`config.mk`:
```
export PLATFORM = ihp-sg13g2
export DESIGN_NAME = instruction_fetch_unit
export DESIGN_NICKNAME = d
export VERILOG_FILES = /design/src/rtl/instruction_fetch_unit_pkg.sv /design/src/rtl/instruction_fetch_unit_skid_buffer.sv /design/src/rtl/instruction_fetch_unit.sv
export SDC_FILE = /design/constraint.sdc
export NUM_CORES = 1
export LEC_CHECK = 0
export ABC_AREA = 0
export BUFFER_PORTS_ARGS = -buffer_cell sg13g2_buf_2
export CAP_MARGIN = 20
export CELL_PAD_IN_SITES_DETAIL_PLACEMENT = 1
export CELL_PAD_IN_SITES_GLOBAL_PLACEMENT = 1
export CORE_MARGIN = 35
export CORE_UTILIZATION = 40
export DETAILED_ROUTE_END_ITERATION = 8
export HOLD_SLACK_MARGIN = 0.08
export PLACE_DENSITY_LB_ADDON = 0.1
export SYNTH_ARGS = -nofsm -noshare
export SYNTH_HDL_FRONTEND = slang
export SYNTH_SLANG_ARGS = --single-unit
```
`constraint.sdc`:
```
create_clock -name clk_i -period 3.09 [get_ports clk_i]
set_input_delay 0.4635 -clock clk_i [delete_from_list [all_inputs] [get_ports clk_i]]
set_output_delay 0.4635 -clock clk_i [all_outputs]
set_load 0.05 [all_outputs]
```
`src/rtl/instruction_fetch_unit_pkg.sv`:
```
// Shared pipeline definitions used by the fetch stage: the NOP encoding,
// the fetch FSM state type and small PC helpers.
package instruction_fetch_unit_pkg;

  // Canonical NOP (addi x0, x0, 0) used to fill empty pipeline registers.
  localparam logic [31:0] NOP_INSTR = 32'h0000_0013;

  // Fetch FSM state type; encodings kept as plain constants so existing
  // waveform decoders and debug scripts keep working.
  typedef logic [1:0] fetch_state_t;

  localparam fetch_state_t FETCH_REQ   = 2'd0;  // request the word at pc
  localparam fetch_state_t FETCH_WAIT  = 2'd1;  // granted, waiting for data
  localparam fetch_state_t FETCH_DRAIN = 2'd2;  // waiting to drop a stale response

  // Next sequential fetch address; wraps modulo 2^32.
  function automatic logic [31:0] pc_incr(input logic [31:0] pc);
    return pc + 32'd4;
  endfunction

  // Force a word-aligned address.
  function automatic logic [31:0] align_pc(input logic [31:0] pc);
    return {pc[31:2], 2'b00};
  endfunction

endpackage

```
`src/rtl/instruction_fetch_unit_skid_buffer.sv`:
```
// One-entry output register between instruction fetch and the IF/ID stage.
// Holds an {instruction, pc} pair until the decode side accepts it.
module fetch_skid_buffer
  import instruction_fetch_unit_pkg::*;
#(
  parameter logic [31:0] RESET_PC = 32'h0000_0000
) (
  input  logic        clk,
  input  logic        rst,
  input  logic        flush,       // drop the held pair (redirect)
  input  logic        load,        // capture a new pair
  input  logic [31:0] load_instr,
  input  logic [31:0] load_pc,
  input  logic        ready,       // downstream accepts this cycle
  output logic        valid,
  output logic [31:0] instr,
  output logic [31:0] pc,
  output logic        free         // empty, or emptying this cycle
);

  // Entry state: flush beats load, load beats a plain transfer.
  always_ff @(posedge clk or posedge rst) begin
    if (rst) begin
      valid <= 1'b0;
      instr <= NOP_INSTR;
      pc    <= RESET_PC;
    end else if (flush) begin
      valid <= 1'b0;
    end else if (load) begin
      valid <= 1'b1;
      instr <= load_instr;
      pc    <= load_pc;
    end else if (valid && ready) begin
      valid <= 1'b0;
    end
  end

  assign free = !valid || ready;

endmodule

```
`src/rtl/instruction_fetch_unit.sv`:
```
// Instruction fetch unit: walks the PC, issues one instruction-memory
// request at a time, and hands {instruction, pc} pairs to the IF/ID stage.
// A redirect from a later stage replaces the PC, empties the output entry
// and causes any in-flight response to be dropped.
module instruction_fetch_unit
  import instruction_fetch_unit_pkg::*;
#(
  parameter logic [31:0] RESET_PC = 32'h0000_0000
) (
  input  logic        clk_i,
  input  logic        rst_i,
  // instruction memory
  output logic        imem_req_o,
  output logic [31:0] imem_addr_o,
  input  logic        imem_gnt_i,
  input  logic        imem_rvalid_i,
  input  logic [31:0] imem_rdata_i,
  // redirect from a later stage
  input  logic        redirect_i,
  input  logic [31:0] redirect_pc_i,
  // IF/ID handshake
  output logic [31:0] f_instruction_o,
  output logic [31:0] f_pcsrc_o,
  output logic        f_valid_o,
  input  logic        d_ready_i
);

  localparam logic [31:0] RESET_PC_ALIGNED = align_pc(RESET_PC);

  fetch_state_t state, state_nxt;
  logic [31:0]  pc, pc_nxt;
  logic         buf_free;
  logic         req_fire;
  logic         rsp_take;

  // pc is not advanced until the response returns, so while in FETCH_WAIT
  // it still names the outstanding request and doubles as the pending PC.
  assign imem_req_o  = !rst_i && (state == FETCH_REQ) && buf_free;
  assign imem_addr_o = pc;
  assign req_fire    = imem_req_o && imem_gnt_i;
  assign rsp_take    = (state == FETCH_WAIT) && imem_rvalid_i && !redirect_i;

  // Next-state and next-PC selection; a redirect overrides the PC in every state.
  always_comb begin
    state_nxt = state;
    pc_nxt    = pc;
    case (state)
      FETCH_REQ: begin
        if (req_fire) begin
          state_nxt = redirect_i ? FETCH_DRAIN : FETCH_WAIT;
        end
      end
      FETCH_WAIT: begin
        if (imem_rvalid_i) begin
          state_nxt = FETCH_REQ;
          if (!redirect_i) begin
            pc_nxt = pc_incr(pc);
          end
        end else if (redirect_i) begin
          state_nxt = FETCH_DRAIN;
        end
      end
      FETCH_DRAIN: begin
        if (imem_rvalid_i) begin
          state_nxt = FETCH_REQ;
        end
      end
      default: state_nxt = FETCH_REQ;
    endcase
    if (redirect_i) begin
      pc_nxt = align_pc(redirect_pc_i);
    end
  end

  // FSM and PC registers.
  always_ff @(posedge clk_i or posedge rst_i) begin
    if (rst_i) begin
      state <= FETCH_REQ;
      pc    <= RESET_PC_ALIGNED;
    end else begin
      state <= state_nxt;
      pc    <= pc_nxt;
    end
  end

  fetch_skid_buffer #(
    .RESET_PC (RESET_PC)
  ) u_skid (
    .clk        (clk_i),
    .rst        (rst_i),
    .flush      (redirect_i),
    .load       (rsp_take),
    .load_instr (imem_rdata_i),
    .load_pc    (pc),
    .ready      (d_ready_i),
    .valid      (f_valid_o),
    .instr      (f_instruction_o),
    .pc         (f_pcsrc_o),
    .free       (buf_free)
  );

endmodule

```
==> run metrics, run 1 <==
Initial Utilization 0.4171; hold violation total from the final report 0; Leak 551.4 nW; Util after Layout 0.5262; final setup fails 0; Final WS setup 1.461 ns; Cell Chain, Critical Path nand3b_1 -> nor2_1 -> buf_2 -> buf_2 -> buf_1 -> mux2_1; synth cell count leaders dfrbpq_1, mux2_1, nand2_1; maximum number of pins on one net before global-route repair 17; die area 43,210 sq um; count leader, synth dfrbpq_1; hold path start imem_rdata_i[1]; Fin Setup TNS 0 ns; synth warn 1; Clock Latency Late Sink 0.33 ns; #FFs+latches synth 95; compound-cell area share of the yosys netlist 0.04296; P&R area growth vs syn 26.16%; num ports 168; initial antenna violation count 0; Max transition margin 0.8458; failing checks fanout limit; gpl congestion 0.5570; Post-CTS Setup Bufs 0; IO buf count 161; total congestion overflow 0; CTS Hold Bufs 0; Syn Area/Cell 21.91 sq um; multi-input gate area in the final layout 2705 sq um; WS Path Type flop to flop; post-synth top area share 0.6122; Tapcell Cnt 0; status finished, violations left; Final Max Tran Viols 0; Final Cell Area 9591 sq um; Worst path most repeated cell buf_2; routed via count 3,139; Final #Nets 620; Metal3 wire len 9327 microns; gr usage total 0.06092; Metal3 usage 0.1032; max-capacitance violation count 0; root buffer cell buf_4; Peak Freq 613.8 MHz; Cell variety after synth 28; DP HPWL 16,770 microns; required time of the critical path 3.30 ns; WL/cell 36.45 microns; Tot Pwr 4.064 mW; Worst-path clk slew 0.04 ns; mean number of vias per cell 5.718; mux cell area share after synthesis 0.1434; Max clock buf depth 2; first-pass GRT wire length 28,200 microns; WL final 20,010 microns; worst setup path startpoint state[0]; unrepaired setup endpoints after global routing false; fin crit share 0.5273; area leader, netlist dfrbpq_1; Detailed Routing Iterations Pass 1 4; pre-CTS WS 1.137 ns; Mapped Cells 347; Crit Path Max Fanout 8; ratio of cells with drive above 1 in the final layout 0.3370; CP Buf/Inv Count 3; CTS tree built; Simple-Gate Fraction of Synth Area 0.1179; post-CTS resize count 0; Area contributors post-synth dfrbpq_1, mux2_1, xor2_1; Chip Height 207.9 microns; most used routing layer Metal2; fin cells 549; Metal4 wire length 92 microns; placed insts 531; DP Area 9194 sq um; chip width 207.9 microns; Inserted Diodes 0; antenna-violating nets left 0; largest family of logic cells by synthesized area multiplexers; xor/xnor share of the synthesized area 0.05155; Metal4 Usage GRT 0; worst vdd ir 3057 uV; Reg-to-Reg Start state[0]; num rows 35; sequential area share after synthesis 0.6122; Least-Margin Pin Slew 0.3867 ns; # clock sinks 95; max-fanout violation count 1; Metal2 Usage GRT 0.1446; Num CTS Buffers 17; Metal2 wire length 10,590 microns; hold crit path type input pin to flop; Fillers 1,175; DRC 0; number of global-route vias before repair 3,471; CP Data Arrival Time 1.84 ns; iteration-0 DRC count of the detailed router 113; Setup Skew 0.004447 ns; Crit-path slowest cell nand3b_1; crit-path leading delay family simple AND/OR/NAND/NOR gates; Synth Flop Type dfrbpq_1; Syn Std Cell Area 7602 sq um; min cycle time layout 1.629 ns; Core ar. 18,230 sq um; hold slack 0.2685 ns; Crit path largest cell delay 0.29 ns; sequential cell area 4654 sq um; Power Density 423.7 nW/um^2; crit end category flop; startpoint types flop; H-tree depth 4
final cells by class:
type | instances | area share
clock buffer | 17 | 0.04086
sequential | 95 | 0.4852
timing repair buffer | 202 | 0.1837
multi-input combinational | 222 | 0.2821
tie | 4 | 0.003027
inverter | 8 | 0.004540
clock inverter | 1 | 0.0005675
final timing paths:
check	end	slack, ns	depth (start not counted)
max	u_skid.instr[27]	1.46	6
min	u_skid.instr[1]	0.27	2
max reg2reg	u_skid.instr[27]	1.46	6
min reg2reg	u_skid.instr[30]	0.32	1
max in group asynchronous	u_skid.instr[14]	1.85	5
min in group asynchronous	state[0]	0.52	2
report_power, final:
part / switching (mW) / internal, mW / total, mW
clock network: 0.304 / 0.391 / 0.695
logic: 0.778 / 0.361 / 1.14
registers: 0.125 / 2.10 / 2.23
registers in the layout (all words and copies together), names as in the netlist:
name	flops
u_skid.instr	32
imem_addr_o	30
u_skid.pc	30
state	2
u_skid.valid	1
cells by family (layout without fill, tap and decap cells):
group                  count (synthesis)  after routing
AO/OA/AOI/OAI                         36             36
XOR/XNOR                              27             27
buffers and inverters                 29            228
flip-flops                            95             95
multiplexers                          60             60
other                                  1              4
AND/OR/NAND/NOR                       99             99
cells in the final DEF (no fill, tap or decap):
| cell type | count |
|---|---|
| and3_1 | 1 |
| or4_1 | 3 |
| buf_8 | 16 |
| nand4_1 | 12 |
| o21ai_1 | 30 |
| nor4_2 | 1 |
| nor2_1 | 9 |
| nor3_2 | 2 |
| a21oi_1 | 6 |
| inv_1 | 9 |
| nor2_2 | 1 |
| mux2_2 | 1 |
| tielo | 4 |
| and2_1 | 7 |
| nor2b_1 | 3 |
| mux2_1 | 59 |
| dfrbpq_1 | 95 |
| nor3_1 | 2 |
| buf_4 | 1 |
| nand2b_1 | 3 |
| buf_2 | 163 |
| nand3b_1 | 1 |
| nand2_1 | 36 |
| xor2_1 | 19 |
| and4_1 | 1 |
| buf_1 | 39 |
| xnor2_1 | 8 |
| nand3_1 | 17 |
per-layer routing:
metal,vias to the layer above,share of wire
Metal1,1676,-
Metal2,1453,0.53
Metal3,10,0.47
Metal4,0,0.0046
Metal5,-,0
(Power assumes the default switching activity.)
==> run 2: changes to the inputs <==
Settings changed: CORE_UTILIZATION 40 to 36.
Clock period 3.09 ns to 1.4 ns, I/O delays scaled along.
==> run metrics, run 2 (synthesis gave the netlist of run 1 again) <==
Final #Nets 667 (was 620); iteration-0 DRC count of the detailed router 107 (was 113); most common cell after layout, fill and taps aside buf_2 (unchanged); Cell Chain, Critical Path nand4_1 -> buf_2 -> nor3_2 -> buf_8 -> buf_8 -> nand4_1 -> xor2_1 -> o21ai_1 (was nand3b_1 -> nor2_1 -> buf_2 -> buf_2 -> buf_1 -> mux2_1); Peak Freq 757.3 MHz (was 613.8 MHz); Reg-to-Reg Start imem_addr_o[5] (was state[0]); CP Depth 8 (was 6); required time of the critical path 1.56 ns (was 3.30 ns); initial antenna violation count 0 (unchanged); status finished, violations left (unchanged); Crit Path Max Fanout 4 (was 8); Num CTS Buffers 17 (unchanged); Max clock buf depth 2 (unchanged); Initial Utilization 0.3750 (was 0.4171); chip width 215.3 microns (was 207.9 microns); ratio of cells with drive above 1 in the final layout 0.3456 (was 0.3370); failing checks fanout limit (unchanged); Fillers 1,276 (was 1,175); first-pass GRT wire length 29,550 microns (was 28,200 microns); WL/cell 35.73 microns (was 36.45 microns); crit end category flop (unchanged); Chip Height 215.3 microns (was 207.9 microns); register-to-register setup slack 0.08 ns (was 1.46 ns); unrepaired setup endpoints after global routing true (was false); CTS tree built (unchanged); worst vdd ir 12,790 uV (was 3057 uV); Metal4 wire length 2 microns (was 92 microns); gr usage total 0.05922 (was 0.06092); RR Endpoint imem_addr_o[16] (was u_skid.instr[27]); number of global-route vias before repair 3,751 (was 3,471); Setup Skew 0.009089 ns (was 0.004447 ns); total congestion overflow 0 (unchanged); hold depth 3 (was 2); WS Path Type flop to flop (unchanged); H-tree depth 4 (unchanged); Tapcell Cnt 0 (unchanged); WL final 21,300 microns (was 20,010 microns); Power Density 943.7 nW/um^2 (was 423.7 nW/um^2); num ports 168 (unchanged); fin crit share 0.9433 (was 0.5273); # clock sinks 95 (unchanged); FF-to-FF path depth 8 (was 6); Metal2 wire length 11,550 microns (was 10,590 microns); Clock Latency Late Sink 0.29 ns (was 0.33 ns); die area 46,360 sq um (was 43,210 sq um); Worst-path clk slew 0.03 ns (was 0.04 ns); hold path start redirect_pc_i[20] (was imem_rdata_i[1]); root buffer cell buf_8 (was buf_4); Final Max Tran Viols 0 (unchanged); routed via count 3,340 (was 3,139); max reg flops 32 (unchanged); IO buf count 161 (unchanged); P&R area growth vs syn 40.19% (was 26.16%); startpoint types flop (unchanged); DP HPWL 16,830 microns (was 16,770 microns); num rows 37 (was 35); mean number of vias per cell 5.604 (was 5.718); CP Data Arrival Time 1.48 ns (was 1.84 ns); CP Buf/Inv Count 3 (unchanged); Crit-path slowest cell dfrbpq_1 (was nand3b_1); Metal3 wire len 9748 microns (was 9327 microns); crit-path leading delay family simple AND/OR/NAND/NOR gates (unchanged); max-fanout violation count 1 (unchanged); pre-CTS WS -0.01749 ns (was 1.137 ns); most frequent cells in the layout buf_2, dfrbpq_1, mux2_1, buf_1, nand2_1 (unchanged); max-capacitance violation count 0 (unchanged); Final WS setup 0.07944 ns (was 1.461 ns); maximum number of pins on one net before global-route repair 17 (unchanged); Crit path largest cell delay 0.18 ns (was 0.29 ns); Leak 634.7 nW (was 551.4 nW); register with the most flip-flops u_skid.instr (unchanged); fin cells 596 (was 549); Core ar. 20,270 sq um (was 18,230 sq um); antenna-violating nets left 0 (unchanged); min cycle time layout 1.321 ns (was 1.629 ns); DRC 0 (unchanged); gpl congestion 0.5656 (was 0.5570); Fin Setup TNS 0 ns (unchanged); hold crit path type input pin to flop (unchanged); Least-Margin Pin Slew 0.2618 ns (was 0.3867 ns); hold violation total from the final report 0 (unchanged); Detailed Routing Iterations Pass 1 4 (unchanged); Max transition margin 0.8956 (was 0.8458); WHS Endpoint imem_addr_o[20] (was u_skid.instr[1]); placed insts 543 (was 531); final setup fails 0 (unchanged); Inserted Diodes 0 (unchanged)
## run 2: cell types whose count changed in the layout (fill, tap and decap cells not counted), sizes merged
cell and delta:
dlygate4sd3 +27, buf +20
## run 2: area by class of cell
| type | count | area (sq um) | share of cell area |
|---|---|---|---|
| Sequential cell | 95 | 4656 | 0.4368 |
| Multi-Input combinational cell | 222 | 2705 | 0.2538 |
| Timing Repair Buffer | 249 | 2468 | 0.2315 |
| Clock buffer | 17 | 749.3 | 0.07031 |
| Inverter | 8 | 45.36 | 0.004256 |
| Tie cell | 4 | 29.03 | 0.002724 |
| Clock inverter | 1 | 5.443 | 0.0005107 |
## run 2: how the worst max path moves through the flow
stage	start	endpoint	slack (ns)
floorplan	imem_addr_o[6]	imem_addr_o[11]	0.03
global placement	imem_addr_o[8]	imem_addr_o[31]	0.02
detailed placement	imem_addr_o[8]	imem_addr_o[31]	-0.02
CTS	imem_addr_o[8]	imem_addr_o[31]	0.02
global route	imem_addr_o[3]	imem_addr_o[16]	-0.002
finish	imem_addr_o[5]	imem_addr_o[16]	0.08
## run 2: power breakdown
| group | total [mW] | switching (mW) | internal [mW] |
|---|---|---|---|
| combinational | 2.61 | 1.76 | 0.852 |
| sequential | 4.91 | 0.262 | 4.65 |
| clock | 2.54 | 0.826 | 1.71 |
| total | 10.1 | 2.84 | 7.21 |
## run 2: per-stage QoR
step / hold WS, ns / area, sq um / util / power [mW]
2_1_floorplan: 0.2814 / 7626 / - / 6.605
3_3_place_gp: 0.2919 / 9371 / 0.4622 / 7.508
3_5_place_dp: 0.2946 / 9371 / 0.4622 / 7.538
4_1_cts: 0.08050 / 10420 / 0.5141 / 10.15
5_1_grt: 0.07991 / 10660 / 0.5257 / 10.43
6_report: 0.08731 / 10660 / 0.5257 / 10.06
## run 2: what timing repair did
action	4_1_cts	5_1_grt
gates resized for setup	1	4
hold endpoints to repair	18	9
endpoints found under the setup margin	3	11
gates cloned	0	0
pin swaps	1	6
setup buffers	0	8
hold buffers	18	9
## run 2: layer usage
metal   part of all wire  track usage  vias to the layer above
Metal4          0.000094            0                        0
Metal3              0.46      0.09820                        2
Metal2              0.54       0.1431                     1568
Metal5                 0            0                        -
Metal1                 -            -                     1770
## run 2: worst min-delay path, cell delays in order
cell and delay (ns):
buf_2 0.06, nand2_1 0.04, o21ai_1 0.04
